[src/rtl/cpu_pkg.sv]
// Shared widths, the zero-register index and the load-queue entry layout
// used by the register-file write-back path.
package cpu_pkg;

   localparam int CPU_DATA_W = 32;
   localparam int CPU_ADDR_W = 5;

   localparam logic [CPU_ADDR_W-1:0] REG_ZERO = '0;

   // One outstanding load: destination, returned data, data-has-arrived flag.
   typedef struct packed {
      logic [CPU_ADDR_W-1:0] rd;
      logic [CPU_DATA_W-1:0] data;
      logic                  done;
   } wb_entry_t;

endpackage

[src/rtl/regfile_writeback_if.sv]
// Execute/memory side handshake plus the register-file write port of the
// write-back controller. The master drives requests; the slave is the controller.
interface regfile_writeback_if #(
   parameter int DATA_W = 32,
   parameter int ADDR_W = 5
);

   logic              alu_valid;
   logic [ADDR_W-1:0] alu_rd;
   logic [DATA_W-1:0] alu_data;
   logic              ld_issue;
   logic [ADDR_W-1:0] ld_rd;
   logic              ld_ready;
   logic              ld_valid;
   logic [DATA_W-1:0] ld_data;
   logic [ADDR_W-1:0] src_1;
   logic [ADDR_W-1:0] src_2;
   logic              busy_1;
   logic              busy_2;
   logic              regwrite;
   logic [ADDR_W-1:0] register_w;
   logic [DATA_W-1:0] write_data;
   logic              proto_err;

   modport master (
      output alu_valid, alu_rd, alu_data, ld_issue, ld_rd, ld_valid, ld_data,
             src_1, src_2,
      input  ld_ready, busy_1, busy_2, regwrite, register_w, write_data, proto_err
   );

   modport slave (
      input  alu_valid, alu_rd, alu_data, ld_issue, ld_rd, ld_valid, ld_data,
             src_1, src_2,
      output ld_ready, busy_1, busy_2, regwrite, register_w, write_data, proto_err
   );

endinterface

[src/rtl/wb_queue.sv]
// In-order outstanding-load queue. Entries live between head and tail;
// entries between head and ret have their data back. Three independent
// pointers let issue, return and drain all act in the same cycle.
module wb_queue
   import cpu_pkg::*;
#(
   parameter int DATA_W = CPU_DATA_W,
   parameter int ADDR_W = CPU_ADDR_W,
   parameter int DEPTH  = 4
) (
   input  logic              clock,
   input  logic              reset,
   input  logic              i_issue,
   input  logic [ADDR_W-1:0] i_issue_rd,
   input  logic              i_ret,
   input  logic [DATA_W-1:0] i_ret_data,
   input  logic              i_pop,
   input  logic [ADDR_W-1:0] i_src_1,
   input  logic [ADDR_W-1:0] i_src_2,
   output logic              o_full,
   output logic              o_ret_avail,
   output logic              o_head_done,
   output logic [ADDR_W-1:0] o_head_rd,
   output logic [DATA_W-1:0] o_head_data,
   output logic [DEPTH-1:0]  o_match_1,
   output logic [DEPTH-1:0]  o_match_2
);

   localparam int PTR_W = $clog2(DEPTH);

   wb_entry_t        r_entry [DEPTH];
   logic [PTR_W:0]   r_head;
   logic [PTR_W:0]   r_ret;
   logic [PTR_W:0]   r_tail;

   logic [PTR_W:0]   w_count;
   logic             w_empty;
   logic             w_issue_ok;
   logic             w_ret_ok;
   logic             w_pop_ok;
   logic [DEPTH-1:0] w_valid;

   assign w_count     = r_tail - r_head;
   assign w_empty     = (r_head == r_tail);
   assign o_full      = (w_count == (PTR_W+1)'(DEPTH));
   assign o_ret_avail = (r_ret != r_tail);

   assign w_issue_ok  = i_issue & ~o_full;
   assign w_ret_ok    = i_ret & o_ret_avail;

   assign o_head_rd   = r_entry[r_head[PTR_W-1:0]].rd;
   assign o_head_data = r_entry[r_head[PTR_W-1:0]].data;
   assign o_head_done = ~w_empty & r_entry[r_head[PTR_W-1:0]].done;
   assign w_pop_ok    = i_pop & o_head_done;

   // An entry is live when its distance from head (mod DEPTH) is below count.
   for (genvar g = 0; g < DEPTH; g++) begin : g_match
      assign w_valid[g]   = ({1'b0, PTR_W'(g) - r_head[PTR_W-1:0]} < w_count);
      assign o_match_1[g] = w_valid[g] & (r_entry[g].rd == i_src_1);
      assign o_match_2[g] = w_valid[g] & (r_entry[g].rd == i_src_2);
   end

   // Pointer advance; each pointer moves on its own event.
   always_ff @(posedge clock or negedge reset) begin
      if (!reset) begin
         r_head <= '0;
         r_ret  <= '0;
         r_tail <= '0;
      end else begin
         if (w_issue_ok) r_tail <= r_tail + (PTR_W+1)'(1);
         if (w_ret_ok)   r_ret  <= r_ret  + (PTR_W+1)'(1);
         if (w_pop_ok)   r_head <= r_head + (PTR_W+1)'(1);
      end
   end

   // Entry storage. Issue, return and pop never hit the same slot in one
   // cycle: issue needs not-full, return needs ret!=tail, pop needs head<ret.
   always_ff @(posedge clock or negedge reset) begin
      if (!reset) begin
         for (int i = 0; i < DEPTH; i++) r_entry[i] <= '0;
      end else begin
         for (int i = 0; i < DEPTH; i++) begin
            if (w_issue_ok && r_tail[PTR_W-1:0] == PTR_W'(i)) begin
               r_entry[i].rd   <= i_issue_rd;
               r_entry[i].done <= 1'b0;
            end
            if (w_ret_ok && r_ret[PTR_W-1:0] == PTR_W'(i)) begin
               r_entry[i].data <= i_ret_data;
               r_entry[i].done <= 1'b1;
            end
            if (w_pop_ok && r_head[PTR_W-1:0] == PTR_W'(i)) begin
               r_entry[i].done <= 1'b0;
            end
         end
      end
   end

endmodule

[src/rtl/regfile_writeback.sv]
// Register-file write-back controller: arbitrates ALU results against
// completed loads onto the single registered write port, publishes RAW
// busy flags for decode and latches protocol violations.
module regfile_writeback
   import cpu_pkg::*;
#(
   parameter int DATA_W = CPU_DATA_W,
   parameter int ADDR_W = CPU_ADDR_W,
   parameter int DEPTH  = 4
) (
   input  logic               clock,
   input  logic               reset,
   regfile_writeback_if.slave bus
);

   logic              w_full;
   logic              w_ret_avail;
   logic              w_head_done;
   logic [ADDR_W-1:0] w_head_rd;
   logic [DATA_W-1:0] w_head_data;
   logic [DEPTH-1:0]  w_match_1;
   logic [DEPTH-1:0]  w_match_2;
   logic              w_pop;

   logic              r_regwrite;
   logic [ADDR_W-1:0] r_register_w;
   logic [DATA_W-1:0] r_write_data;
   logic              r_proto_err;

   // The ALU has no buffering, so it always owns the port; a ready load waits.
   assign w_pop = ~bus.alu_valid & w_head_done;

   wb_queue #(
      .DATA_W (DATA_W),
      .ADDR_W (ADDR_W),
      .DEPTH  (DEPTH)
   ) u_queue (
      .clock       (clock),
      .reset       (reset),
      .i_issue     (bus.ld_issue),
      .i_issue_rd  (bus.ld_rd),
      .i_ret       (bus.ld_valid),
      .i_ret_data  (bus.ld_data),
      .i_pop       (w_pop),
      .i_src_1     (bus.src_1),
      .i_src_2     (bus.src_2),
      .o_full      (w_full),
      .o_ret_avail (w_ret_avail),
      .o_head_done (w_head_done),
      .o_head_rd   (w_head_rd),
      .o_head_data (w_head_data),
      .o_match_1   (w_match_1),
      .o_match_2   (w_match_2)
   );

   // Registered write port; index/data hold when nothing is written.
   always_ff @(posedge clock or negedge reset) begin
      if (!reset) begin
         r_regwrite   <= 1'b0;
         r_register_w <= '0;
         r_write_data <= '0;
      end else if (bus.alu_valid) begin
         r_regwrite   <= (bus.alu_rd != REG_ZERO);
         r_register_w <= bus.alu_rd;
         r_write_data <= bus.alu_data;
      end else if (w_pop) begin
         r_regwrite   <= (w_head_rd != REG_ZERO);
         r_register_w <= w_head_rd;
         r_write_data <= w_head_data;
      end else begin
         r_regwrite   <= 1'b0;
      end
   end

   // Sticky flag for an issue into a full queue or a return with nothing owed.
   always_ff @(posedge clock or negedge reset) begin
      if (!reset) begin
         r_proto_err <= 1'b0;
      end else if ((bus.ld_issue & w_full) | (bus.ld_valid & ~w_ret_avail)) begin
         r_proto_err <= 1'b1;
      end
   end

   assign bus.regwrite   = r_regwrite;
   assign bus.register_w = r_register_w;
   assign bus.write_data = r_write_data;
   assign bus.proto_err  = r_proto_err;
   assign bus.ld_ready   = ~w_full;
   assign bus.busy_1     = (bus.src_1 != REG_ZERO) & (|w_match_1);
   assign bus.busy_2     = (bus.src_2 != REG_ZERO) & (|w_match_2);

endmodule

[src/flat_wrapper.sv]
// flat-port wrapper written by rule: the top's interface ports become plain ports
module regfile_writeback_flat import cpu_pkg::*;
#(
   parameter int DATA_W = CPU_DATA_W,
   parameter int ADDR_W = CPU_ADDR_W,
   parameter int DEPTH  = 4
)
  (clock, reset, bus_alu_valid, bus_alu_rd, bus_alu_data, bus_ld_issue, bus_ld_rd, bus_ld_valid, bus_ld_data, bus_src_1, bus_src_2, bus_ld_ready, bus_busy_1, bus_busy_2, bus_regwrite, bus_register_w, bus_write_data, bus_proto_err);
  regfile_writeback_if #(.DATA_W(DATA_W), .ADDR_W(ADDR_W)) bus_i ();
  input  logic clock;
  input  logic reset;
  input wire logic [$bits(bus_i.alu_valid)-1:0] bus_alu_valid;
  input wire logic [$bits(bus_i.alu_rd)-1:0] bus_alu_rd;
  input wire logic [$bits(bus_i.alu_data)-1:0] bus_alu_data;
  input wire logic [$bits(bus_i.ld_issue)-1:0] bus_ld_issue;
  input wire logic [$bits(bus_i.ld_rd)-1:0] bus_ld_rd;
  input wire logic [$bits(bus_i.ld_valid)-1:0] bus_ld_valid;
  input wire logic [$bits(bus_i.ld_data)-1:0] bus_ld_data;
  input wire logic [$bits(bus_i.src_1)-1:0] bus_src_1;
  input wire logic [$bits(bus_i.src_2)-1:0] bus_src_2;
  output wire logic [$bits(bus_i.ld_ready)-1:0] bus_ld_ready;
  output wire logic [$bits(bus_i.busy_1)-1:0] bus_busy_1;
  output wire logic [$bits(bus_i.busy_2)-1:0] bus_busy_2;
  output wire logic [$bits(bus_i.regwrite)-1:0] bus_regwrite;
  output wire logic [$bits(bus_i.register_w)-1:0] bus_register_w;
  output wire logic [$bits(bus_i.write_data)-1:0] bus_write_data;
  output wire logic [$bits(bus_i.proto_err)-1:0] bus_proto_err;
  assign bus_i.alu_valid = bus_alu_valid;
  assign bus_i.alu_rd = bus_alu_rd;
  assign bus_i.alu_data = bus_alu_data;
  assign bus_i.ld_issue = bus_ld_issue;
  assign bus_i.ld_rd = bus_ld_rd;
  assign bus_i.ld_valid = bus_ld_valid;
  assign bus_i.ld_data = bus_ld_data;
  assign bus_i.src_1 = bus_src_1;
  assign bus_i.src_2 = bus_src_2;
  assign bus_ld_ready = bus_i.ld_ready;
  assign bus_busy_1 = bus_i.busy_1;
  assign bus_busy_2 = bus_i.busy_2;
  assign bus_regwrite = bus_i.regwrite;
  assign bus_register_w = bus_i.register_w;
  assign bus_write_data = bus_i.write_data;
  assign bus_proto_err = bus_i.proto_err;
  regfile_writeback #(.DATA_W(DATA_W), .ADDR_W(ADDR_W), .DEPTH(DEPTH)) u_core (.clock(clock), .reset(reset), .bus(bus_i));
endmodule
[config.mk]
export PLATFORM = asap7
export DESIGN_NAME = regfile_writeback_flat
export DESIGN_NICKNAME = d
export VERILOG_FILES = /design/src/rtl/cpu_pkg.sv /design/src/rtl/regfile_writeback_if.sv /design/src/rtl/wb_queue.sv /design/src/rtl/regfile_writeback.sv /design/src/flat_wrapper.sv
export SDC_FILE = /design/constraint.sdc
export NUM_CORES = 1
export LEC_CHECK = 0
export BUFFER_PORTS_ARGS = -buffer_cell BUFx2_ASAP7_75t_R
export CAP_MARGIN = 20
export CORE_MARGIN = 1
export CORE_UTILIZATION = 35
export CORNER = BC
export DETAILED_ROUTE_END_ITERATION = 7
export GPL_TIMING_DRIVEN = 0
export SETUP_SLACK_MARGIN = 40.0
export SKIP_CTS_REPAIR_TIMING = 1
export SLEW_MARGIN = 20
export SYNTH_ARGS = -nofsm -noshare
export SYNTH_HDL_FRONTEND = slang
export SYNTH_SLANG_ARGS = --single-unit
[constraint.sdc]
# times in ps, capacitances in fF
create_clock -name clock -period 370 [get_ports clock]
set_input_delay 18.5 -clock clock [delete_from_list [all_inputs] [get_ports clock]]
set_output_delay 18.5 -clock clock [all_outputs]
set_load 1 [all_outputs]
# [Word-level counts from Yosys, hierarchy flattened]
# Index checks and enable logic that the tools add are counted.
[totals] register_bits=200 output_inout_bits=42 word_cells=122 inputBits=89
[op_classes] eq_ne=20 order_cmp=5 mux=21 n_reduce_logical=26 n_addsub=8 bitwise=23
[ops] cell="38-bit binary-select mux with 2-bit select" count=1
[ops] cell="38-bit two-way mux" count=2
[ops] cell="32-bit two-way mux" count=2
[ops] cell="5-bit == test" count=8
[ops] cell="5-bit nonzero test" count=4
[ops] cell="1-bit AND" count=17
[ops] cell="1-bit two-way mux" count=14
[ops] cell="2-bit == test, second input constant" count=6
[ops] cell="1-bit logical AND" count=12
[ops] cell="2-bit by 3-bit < comparator with 1-bit output" count=4
[ops] cell="3-bit nonzero test" count=4
[ops] cell="5-bit two-way mux" count=2
[ops] cell="3-bit by 1-bit adder with 3-bit output, second input constant" count=3
[ops] cell="4-bit OR reduction" count=2
[ops] cell="2-bit by 1-bit == test with 1-bit output, second input constant" count=3
[ops] cell="2-bit zero test" count=3
[ops] cell="1-bit NOT" count=4
[ops] cell="1-bit by 2-bit subtractor with 2-bit output, first input constant" count=2
[ops] cell="2-bit subtractor, first input constant" count=2
[ops] cell="3-bit == test" count=1
[ops] cell="3-bit == test, second input constant" count=1
[ops] cell="3-bit greater-or-equal comparator, second input constant" count=1
[ops] cell="3-bit != test" count=1
[ops] cell="2-bit NOT with 3-bit output" count=1
[ops] cell="other kinds (3)" count=3

# [Longest topological paths before layout]
# Gate-level depths: netlist of run 1.
[logic_depth] word_depth=9 mapped_depth=12 mapped_depth_nobuf=8

# [By module]
# From an unflattened synthesis of run 1, not the netlist that was laid out.
[unflattened] cells_unflattened=1133 hier_area_um2=164.608
[modules_own_cells] mod="wb_queue" instances=1 cells_each=875 area_each_um2=130.987 seq_area_each_um2=61.032
[modules_own_cells] mod="regfile_writeback" instances=1 cells_each=258 area_each_um2=33.621 seq_area_each_um2=14.784

# [Worst setup path after synthesis of run 1]
# OpenSTA, ideal clock, no wires.
[synth_timing] path_type="reg2reg" start="register u_core.u_queue.r_head[1]" end="register u_core.u_queue.r_entry[76] in the netlist's numbering" period_less_slack_ps=271.2 path_buffers=4 setup_time_ps=15.1 arrival_time_ps=256.2 path_stages_with_launch=12 required_time_ps=354.9 setup_slack_ps=98.8 cell_sequence="DFFASRHQNx1 > BUFx6f > BUFx4f > INVx2 > FAx1 > XNOR2x2 > OA211x2 > BUFx6f > NAND2x2 > BUFx6f > AOI21x1 > AOI21x1"
[synth_between] elab_chain_len=9 elab_cells_between_ends=18 cone_classes="add/sub: 1; eq/ne: 3; mux: 4; bitwise: 7; reduce/logical: 3"
[synth_lines] element="start, declared" line_no="wb_queue.sv:32" rtl="logic [PTR_W:0] r_head;"
[synth_lines] element="start signal, assigned" line_no="wb_queue.sv:72" rtl="if (w_pop_ok) r_head <= r_head + (PTR_W+1)'(1);"
[synth_lines] element="2-bit NOT with 3-bit output (not written as such)" line_no="wb_queue.sv:53" rtl="assign o_head_done = ~w_empty & r_entry[r_head[PTR_W-1:0]].done;"
[synth_lines] element="38-bit binary-select mux with 2-bit select" line_no="wb_queue.sv:53"
[synth_lines] element="38-bit two-way mux (not written as such) (2 in series)" line_no="wb_queue.sv:53"
[synth_lines] element="1-bit AND" line_no="wb_queue.sv:53"
[synth_lines] element="1-bit AND" line_no="regfile_writeback.sv:31" rtl="assign w_pop = ~bus.alu_valid & w_head_done;"
[synth_lines] element="1-bit AND" line_no="wb_queue.sv:54" rtl="assign w_pop_ok = i_pop & o_head_done;"
[synth_lines] element="1-bit logical AND" line_no="wb_queue.sv:91" rtl="if (w_pop_ok && r_head[PTR_W-1:0] == PTR_W'(i)) begin"
[synth_lines] element="3-bit nonzero test (no source line) or 1-bit two-way mux (tied branches)"
[synth_lines] element="end, declared" line_no="wb_queue.sv:31" rtl="wb_entry_t r_entry [DEPTH];"
# Parallel ways exist; a longest one is shown, timed or not. The select of a mux whose other input is x is not followed.
# A chain may end at the register's enable or synchronous reset.

# [Worst setup path in the final report of run 1]
[layout_timing] start="register u_core.u_queue.r_head[1]" end="output bus_busy_2"
[layout_between] elab_chain_len=5 elab_cells_between_ends=15 cone_classes="add/sub: 5; order compare: 4; bitwise: 5; reduce/logical: 1"
[layout_lines] element="3-bit subtractor, or another cell as far along" line_no="wb_queue.sv:43" rtl="assign w_count = r_tail - r_head;"
[layout_lines] element="2-bit by 3-bit < comparator with 1-bit output" line_no="wb_queue.sv:58" rtl="assign w_valid[g] = ({1'b0, PTR_W'(g) - r_head[PTR_W-1:0]} < w_count);"
[layout_lines] element="1-bit AND" line_no="wb_queue.sv:60" rtl="assign o_match_2[g] = w_valid[g] & (r_entry[g].rd == i_src_2);"
[layout_lines] element="4-bit OR reduction *" line_no="regfile_writeback.sv:90" rtl="assign bus.busy_2 = (bus.src_2 != REG_ZERO) & (|w_match_2);"
[layout_lines] element="1-bit AND *" line_no="regfile_writeback.sv:90"
[layout_lines] element="end, declared" line_no="flat_wrapper.sv:23" rtl="output wire logic [$bits(bus_i.busy_2)-1:0] bus_busy_2;"
# Mark *: on every way between the ends. The rest lies on a longest branch, timed or not.

==> results of run 1 <==
## per-layer routing
layer | up-vias | wire (um)
M3 | 740 | 2037
M6 | 2 | 0
M5 | 2 | 99
M2 | 7059 | 1670
M1 | 4634 | -
M7 | - | 0
M4 | 89 | 352
## kinds of logic (layout without fill, tap and decap cells)
kind of cell | after synthesis | count (layout)
AND/OR/NAND/NOR | 332 | 332
XOR/XNOR | 55 | 55
adder cells (fa/ha/maj) | 2 | 2
AO/OA/AOI/OAI | 327 | 327
buffers and inverters | 199 | 607
flip-flops | 200 | 200
other | 1 | 200
## cell usage in the layout, fill, tap and decap left out, types with 4 or more instances in the layout
cell                       n
AO21x1_ASAP7_75t_R       168
BUFx3_ASAP7_75t_R         21
AND4x1_ASAP7_75t_R         4
OR4x1_ASAP7_75t_R          5
OR2x2_ASAP7_75t_R          6
AO21x2_ASAP7_75t_R        10
OR3x1_ASAP7_75t_R         33
NOR2x1_ASAP7_75t_R       172
NAND2x1_ASAP7_75t_R       89
XNOR2x2_ASAP7_75t_R       17
XOR2x2_ASAP7_75t_R        33
AOI21x1_ASAP7_75t_R        4
OAI21x1_ASAP7_75t_R        5
BUFx6f_ASAP7_75t_R        19
AND3x1_ASAP7_75t_R        10
OA211x2_ASAP7_75t_R       72
BUFx16f_ASAP7_75t_R       19
DFFASRHQNx1_ASAP7_75t_R  200
INVx1_ASAP7_75t_R        121
OR5x1_ASAP7_75t_R          4
TIEHIx1_ASAP7_75t_R      200
OA21x2_ASAP7_75t_R        55
AO221x1_ASAP7_75t_R        6
BUFx2_ASAP7_75t_R        405
## area by class of cell
class,count,area share [%]
plain buffers,75,3.629
clock buffers,25,3.135
clock inverters,7,0.4032
inverters,124,2.642
multi-input cells,716,34.16
flip-flops and latches,200,36.15
well taps,156,2.169
tie cells,200,4.171
repair buffers,376,13.54
## critical path, stage by stage, from the launching register on
cell                     delay, ps
DFFASRHQNx1_ASAP7_75t_R         45
BUFx6f_ASAP7_75t_R              18
BUFx12f_ASAP7_75t_R             14
INVx5_ASAP7_75t_R                7
FAx1_ASAP7_75t_R                45
OA22x2_ASAP7_75t_R              24
OA222x2_ASAP7_75t_R             24
OA21x2_ASAP7_75t_R              18
OR4x1_ASAP7_75t_R               26
OA21x2_ASAP7_75t_R              14
BUFx3_ASAP7_75t_R               13
## per-stage QoR
| stage | instance area (um2) | util, % |
|---|---|---|
| after floorplan | 169.0 | - |
| after global placement | 183.0 | 40.75 |
| after detailed placement | 184.0 | 40.97 |
| after CTS | 191.5 | 42.62 |
| after global routing | 209.7 | 46.69 |
| final | 209.7 | 46.69 |
## power by group through the flow
stage	Clock [mW]	Combinational (mW)	Sequential, mW
2_1_floorplan	0	2.37	1.78
3_3_place_gp	0	2.79	1.83
3_5_place_dp	0	2.81	1.83
4_1_cts	0.864	2.82	1.81
5_1_grt	0.888	3.17	1.84
6_report	0.854	3.04	1.81
## registers in the layout, indices dropped and copies added (netlist names)
name and cells:
u_core.bus.write_data 32, u_core.u_queue.r_head 3, u_core.bus.proto_err 1, u_core.u_queue.r_ret 3, u_core.bus.regwrite 1, u_core.bus.register_w 5
u_core.u_queue.r_tail 3, u_core.u_queue.r_entry 152
## final timing paths
| check | start | end | slack [ps] | cells past startpoint |
|---|---|---|---|---|
| max in group asynchronous | reset | u_core.u_queue.r_entry[95] | 255 | 7 |
| min in group asynchronous | reset | u_core.u_queue.r_entry[85] | 5 | 5 |
| worst min register to register | u_core.u_queue.r_entry[90] | u_core.u_queue.r_entry[90] | 49 | 2 |
| worst max-delay path | u_core.u_queue.r_head[1] | bus_busy_2 | 37 | 10 |
| worst max register to register | u_core.u_queue.r_head[1] | u_core.u_queue.r_entry[111] | 89 | 11 |
| worst min-delay path | bus_ld_rd[0] | u_core.u_queue.r_entry[147] | 0.8 | 4 |
==> summary.md, run 1 <==
The run finished with clean final reports. The area fraction of the dominant cell type after synthesis is 47.29%. The run gives 38 as the count of distinct cell types in the synthesized netlist. During placement, the flow inserted port buffers numbering 130. The tools report the number of detailed-route iterations in the first pass as 4. Relative to the synthesized area, the layout overhead comes to 30.82%. Summed over all layers, the global routing overflow is 0. For this run, global-route usage on M3 was measured as 16.97%.

The filler cells instantiated in the layout total 2340. The total of flip-flops plus latches after synthesis is 200. The cell type with the highest aggregate area in the netlist is DFFASRHQNx1_ASAP7_75t_R. Of all nets on the critical path, the largest fanout is 9. Of the total synthesized cell area, the portion taken by full adders, half adders and majority gates is 0.2547%.

The normalized max-slew margin came out at 43.38%. The row count is 78, and the mean cell area of the mapped netlist is 0.1436 um2. By area, the combinational part of the netlist is dominated by compound AO/OA/AOI/OAI gates.

The routing usage on M4 was 1.894%; the average via count per standard cell was 6.666. The share of synthesized cell area in and, or, nand and nor gates works out to 18.42%. The worst setup path is captured at a primary output. The number of buffers inserted during clock tree synthesis came out at 17.

In this run the number of H-tree levels came out at 4. The die is 23.40 um wide. The count of clock tree sinks was 200.

Timing would allow up to 3.006 GHz. The repair_antennas step left the layout with diodes totalling 0. The share of total power dissipated in sequential elements is 31.7%.

After detailed placement, the design holds a cell count of 1604. In this run the standard cell core region covers 449.2 um2. Clock latency reported for the late side of the worst-skew pair: 61 ps. Summing the areas of all compound-gate instances in the mapped netlist gives 20.43% of the synthesized area. Max-cap violations in this run came to 0. Power density over cell area: 27210 nW/um2. The clock passes through at most 2 buffers. The overall die height works out to 23.40 um. The via count of the first global-routing pass was 10190. The net load switching power is 2.089 mW, and the maximum number of pins on one net before global-route repair is 58. The final setup slack of the worst path is 37.36 ps, and the switching fraction of total power is 36.60%. The final cell count without fillers was 1879. Netlist area before placement: 160.3 um2. After global routing, the most crowded layer is M2. Before CTS, the worst setup slack after placement is 71.43 ps.

Setup repair after global routing could not meet its margin everywhere. Synthesis warning total: 1. The number of top-level pins came out at 131. The logs give 0 for the count of final hold-check violations and 547.6 um2 for the area of the die. Once detailed placement completed, the half-perimeter wirelength came to 2.865 mm. After layout, the minimum clock period comes to 332.6 ps.

For the final wirelength, the log shows 4.160 mm. The sort of element at the start of the critical path was a flip-flop. By count the netlist is led by 200 x DFFASRHQNx1_ASAP7_75t_R, 172 x NOR2x1_ASAP7_75t_R, 168 x AO21x1_ASAP7_75t_R.

The run gives 75.82 um2 as the area occupied by registers. Once detail routing completed, the nets flagged for antenna violations numbered 0. Clock-pin slew was measured on the worst setup and hold paths at 12 ps. Final routed wire length divided by cell count: 2.214 um. The logs give 15.0% for the clock group share of total power and 1801 for the number of nets in the final layout. Summed over all cells, the static leakage comes to 106.6 nW. After Yosys synthesis, XOR and XNOR cells account for 5.548% of the synthesized area. The max-slew violation total from the final report was 0. Internal power comes to 3.618 mW. Sum of negative setup slack: 0 ps.

The final weighted congestion in routability-driven placement is 0.5588. The M2 track utilization from global routing came out at 21.58%. The first global-routing pass estimated 6.003 mm of wire.

The worst hold-check path type is input pin to flip-flop. The routed layout has 12530 vias. Hold slack: 0.7568 ps. IR analysis of the VDD net gives a maximum drop of 0.007938 V. Cell count after synthesis: 1116. Combinational logic is responsible for 53.3% of the overall power. The clock root buffer master was BUFx8_ASAP7_75t_R. The area used by multi-input combinational logic was 71.63 um2; the slew at the pin closest to its max-slew limit was 181.2 ps. The worst setup path is of the flip-flop to primary output kind. The most common cell in the synthesized netlist is DFFASRHQNx1_ASAP7_75t_R.

For this block, the initial DRC count from the detailed router was 268. Proportion of synthesized flip-flops having asynchronous set or reset: 100.0%. Sorting the synthesized cells by area gives the leading types as DFFASRHQNx1_ASAP7_75t_R 47%, NOR2x1_ASAP7_75t_R 9.4%, AO21x1_ASAP7_75t_R 9.2%.

The post-route netlist has 40.05% of its cells at a drive strength greater than 1. At the worst endpoint, the arrival time is 314 ps. After detailed routing, the number of remaining DRC violations is 0.

The most used flip-flop cell after synthesis is DFFASRHQNx1_ASAP7_75t_R. The logs give 0 for the final setup violation count and 352 ps for the required time reported for the critical path endpoint. The overall fraction of global-route tracks in use was 8.801%. The logs give 5.707 mW for the overall power consumption and 35.69% for the effective utilization at floorplan. The final critical-path share of the clock period came out at 89.90%.

Clock skew on the completed layout was measured at 4.893 ps. The tools report the post-synthesis sequential area ratio as 47.29%. TritonCTS built the clock tree.
No activity file was read; power rests on OpenSTA's default activity.
==> run 2: changes to the inputs <==
Settings changed: CORE_ASPECT_RATIO set to 0.6.
==> run 2 against run 1 <==
  * The flow now finishes with violations (negative hold slack)
  * Routed wire length increased by 1.5%
  * Worst hold slack got worse by 0.90 ps
  * First-iteration DRC count increased by 7.1%
  * Sequential share of layout area decreased by 0.12 points
  * Design area increased by 0.33%
  * Register-to-register slack got worse by 7 ps
  * Sequential power about the same
  * Power increased by 0.57%
  * Combinational power increased by 2%
  * Via count increased by 3.1%
  * Fmax decreased by 0.55%
  * Critical path depth unchanged
==> summary.md, run 2 (synthesized netlist as in run 1, its figures left out) <==
The post-detailed-route DRC marker count was 0 (unchanged). Setup repair after global routing could not meet its margin everywhere. The clock transition at the registers of the reported paths works out to 15 ps (+3 ps). Among all stages on the critical path, the largest delay is contributed by DFFASRHQNx1_ASAP7_75t_R. The hold slack was -0.1407 ps (-0.8976 ps); the sum of negative setup slack was 0 ps (unchanged).

The count of buffers from port buffering was 130 (unchanged). The tools report the arrival time at the worst endpoint as 316 ps (+2 ps). The area added between synthesis and finish came out at 31.26%. The clock latency reported for the late side of the worst-skew pair is 70 ps (+8 ps).

In the layout the commonest cells are 415 x BUFx2_ASAP7_75t_R, 200 x DFFASRHQNx1_ASAP7_75t_R, 200 x TIEHIx1_ASAP7_75t_R. The run gives 6.061 mm (+0.97%) as the wire length of the first global-routing pass. The logs give 0 (unchanged) for the max capacitance violation total and 61 (-22%) for the row count. The power density over cell area is 27280 nW/um2 (+0.24%), and the stage delay of the slowest cell on the critical path is 46 ps (about the same).

The filler cell count in the final layout is 2369 (+1.2%). The type of the worst setup path is flip-flop to primary output. Among cell families on the critical path, the largest total delay comes from compound AO/OA/AOI/OAI gates.

The run gives 71.63 um2 (unchanged) as the area used by multi-input combinational logic. For the number of top-level pins, the log shows 131 (unchanged). The count of final hold-check violations is 2 (+2).

The clock root buffer master is BUFx8_ASAP7_75t_R. Final critical-path share of the clock period: 90.40% (+0.50 points). The slew at the pin closest to its max-slew limit works out to 169.2 ps (-11.98 ps). The logs give 14.92 ps (+10.03 ps) for the worst clock skew and 2.990 GHz (-0.55%) for the fmax. The share of final-layout standard cells stronger than drive strength 1 came out at 40.67% (+0.62 points). The number of H-tree branching levels is 4 (unchanged), and the overall die height is 18.58 um (-21%). Aggregate global routing overflow: 0 (unchanged). Remaining antenna violation count after routing: 0 (unchanged).

The worst hold-check path type is input pin to flip-flop. The M3 routed wirelength came out at 1.944 mm (-4.6%). The maximum clock insertion buffer count is 2 (unchanged), and the number of detailed-route iterations in the first pass is 4 (unchanged). STA classifies the critical path startpoint as a flip-flop. The total inserted antenna cells was 0 (unchanged); the sum of M4 wire segment lengths after detailed routing was 429 um (+22%). The final setup slack of the worst path was 35.51 ps (-1.848 ps). The time the final worst path needs with I/O delays and setup is 334.5 ps (+1.848 ps), and the count of clock tree sinks is 200 (unchanged). The most flop-heavy register was u_core.u_queue.r_entry.

The final reports fail on negative hold slack. For the area of the die, the log shows 550.4 um2 (+0.51%). The run gives 0 (unchanged) as the max-slew violation total from the final report. Most frequent standard cell in the layout excluding fill and tap cells: BUFx2_ASAP7_75t_R.

The number of nets in the final layout is 1819 (+1.0%). The first-iteration detailed-routing DRC count came out at 287 (+7.1%). The number of flip-flops in the largest register was 152 (unchanged). The logs give 9.023% (+0.22 points) for the overall fraction of global-route tracks in use and 210.4 um2 (+0.33%) for the post-layout instance area. The final wirelength is 4.224 mm (+1.5%). Normalized max-slew margin: 47.12% (+3.7 points). For the final weighted congestion in routability-driven placement, the log shows 0.5761 (+3.1%). The placeable core region is 454.5 um2 (+1.2%). The combined buffer and inverter count along the critical path was 4 (unchanged); the wire length on M2 was 1.747 mm (+4.6%).

Required time reported for the critical path endpoint: 352 ps (about the same). For the placed instance area, the log shows 183.6 um2 (-0.22%). The via count of the first global-routing pass came out at 10430 (+2.4%).

The average via count per standard cell came out at 6.822 (+2.3%). The most critical setup path has its startpoint at u_core.u_queue.r_head[1]. Pre-CTS worst setup slack: 69.43 ps (-2.007 ps). Source of the worst register-to-register timing path: u_core.u_queue.r_head[1]. The number of buffers inserted during clock tree synthesis was 17 (unchanged). The startpoint identified for the worst hold timing path is bus_ld_data[23].

The floorplan die width was 29.63 um (+27%). The critical path capture point type was a primary output. Area occupied by registers: 75.82 um2 (unchanged).

TritonCTS built the clock tree. The placed wire-length estimate after detailed placement is 2.874 mm (+0.33%), and the reported leakage power is 106.9 nW (+0.28%). The run finished, with violations left.

Count of vias placed by the detailed router: 12920 (+3.1%). The final routed wire length divided by cell count is 2.230 um (+0.73%). The signal on the critical path passes through BUFx6f > BUFx6f > INVx6 > FAx1 > OA22x2 > OA222x2 > OA21x2 > OR4x1 > OA21x2 > BUFx3. The tools report the final setup violation count as 0 (unchanged). Maximum number of pins on one net before global-route repair: 72 (+24%).

The peak supply drop was 0.01035 V (+30%); the maximum fanout along the worst path was 10 (+1). The effective utilization at floorplan is 35.27% (-0.41 points).
[run 2: layer usage]
layer / up-vias / share of wire, % / GRT usage, %
M7: - / 0 / 0
M6: 0 / 0 / 0
M5: 0 / 2.4 / 2.442
M4: 125 / 10 / 2.299
M3: 864 / 46 / 16.22
M2: 7263 / 41 / 23.67
M1: 4668 / - / -
[run 2: path summary, 6_finish.rpt]
path / to / slack [ps] / depth (start not counted)
setup / recovery: bus_busy_2 / 36 / 10
max in group asynchronous: u_core.u_queue.r_entry[89] / 271 / 6
hold reg to reg: u_core.u_queue.r_entry[90] / 50 / 2
setup reg to reg: u_core.u_queue.r_entry[72] / 82 / 11
hold / removal: u_core.u_queue.r_entry[24] / -0.1 / 5
min in group asynchronous: u_core.bus.write_data[3] / 11 / 5
[run 2: worst min-delay path, delay by kind of cell]
kind,cells,cell delay [ps]
AO/OA/AOI/OAI,1,15
buffers and inverters,4,49
[run 2: stage by stage]
step | cells | power (mW) | hold WS, ps | util, %
5_1_grt | 1894 | 5.930 | -0.3042 | 46.30
6_report | 1894 | 5.740 | -0.1407 | 46.30
4_1_cts | 1632 | 5.478 | -32.69 | 41.97
3_5_place_dp | 1600 | 4.642 | 35.42 | 40.41
3_3_place_gp | 1598 | 4.627 | 37.73 | 40.26
2_1_floorplan | 1315 | 4.154 | 1.597 | -
[run 2: final cells by class]
class | count | area share, %
Sequential cell | 200 | 36.03
Multi-Input combinational cell | 716 | 34.04
Timing Repair Buffer | 394 | 14.06
Tie cell | 200 | 4.157
Buffer | 75 | 3.562
Clock buffer | 21 | 2.785
Inverter | 124 | 2.640
Tap cell | 153 | 2.120
Clock inverter | 11 | 0.6028
[run 2: power by group]
| part | internal (mW) | total [mW] | switching (mW) |
|---|---|---|---|
| logic | 1.69 | 3.10 | 1.40 |
| registers | 1.44 | 1.81 | 0.366 |
| clock network | 0.475 | 0.837 | 0.362 |
| total | 3.61 | 5.74 | 2.13 |
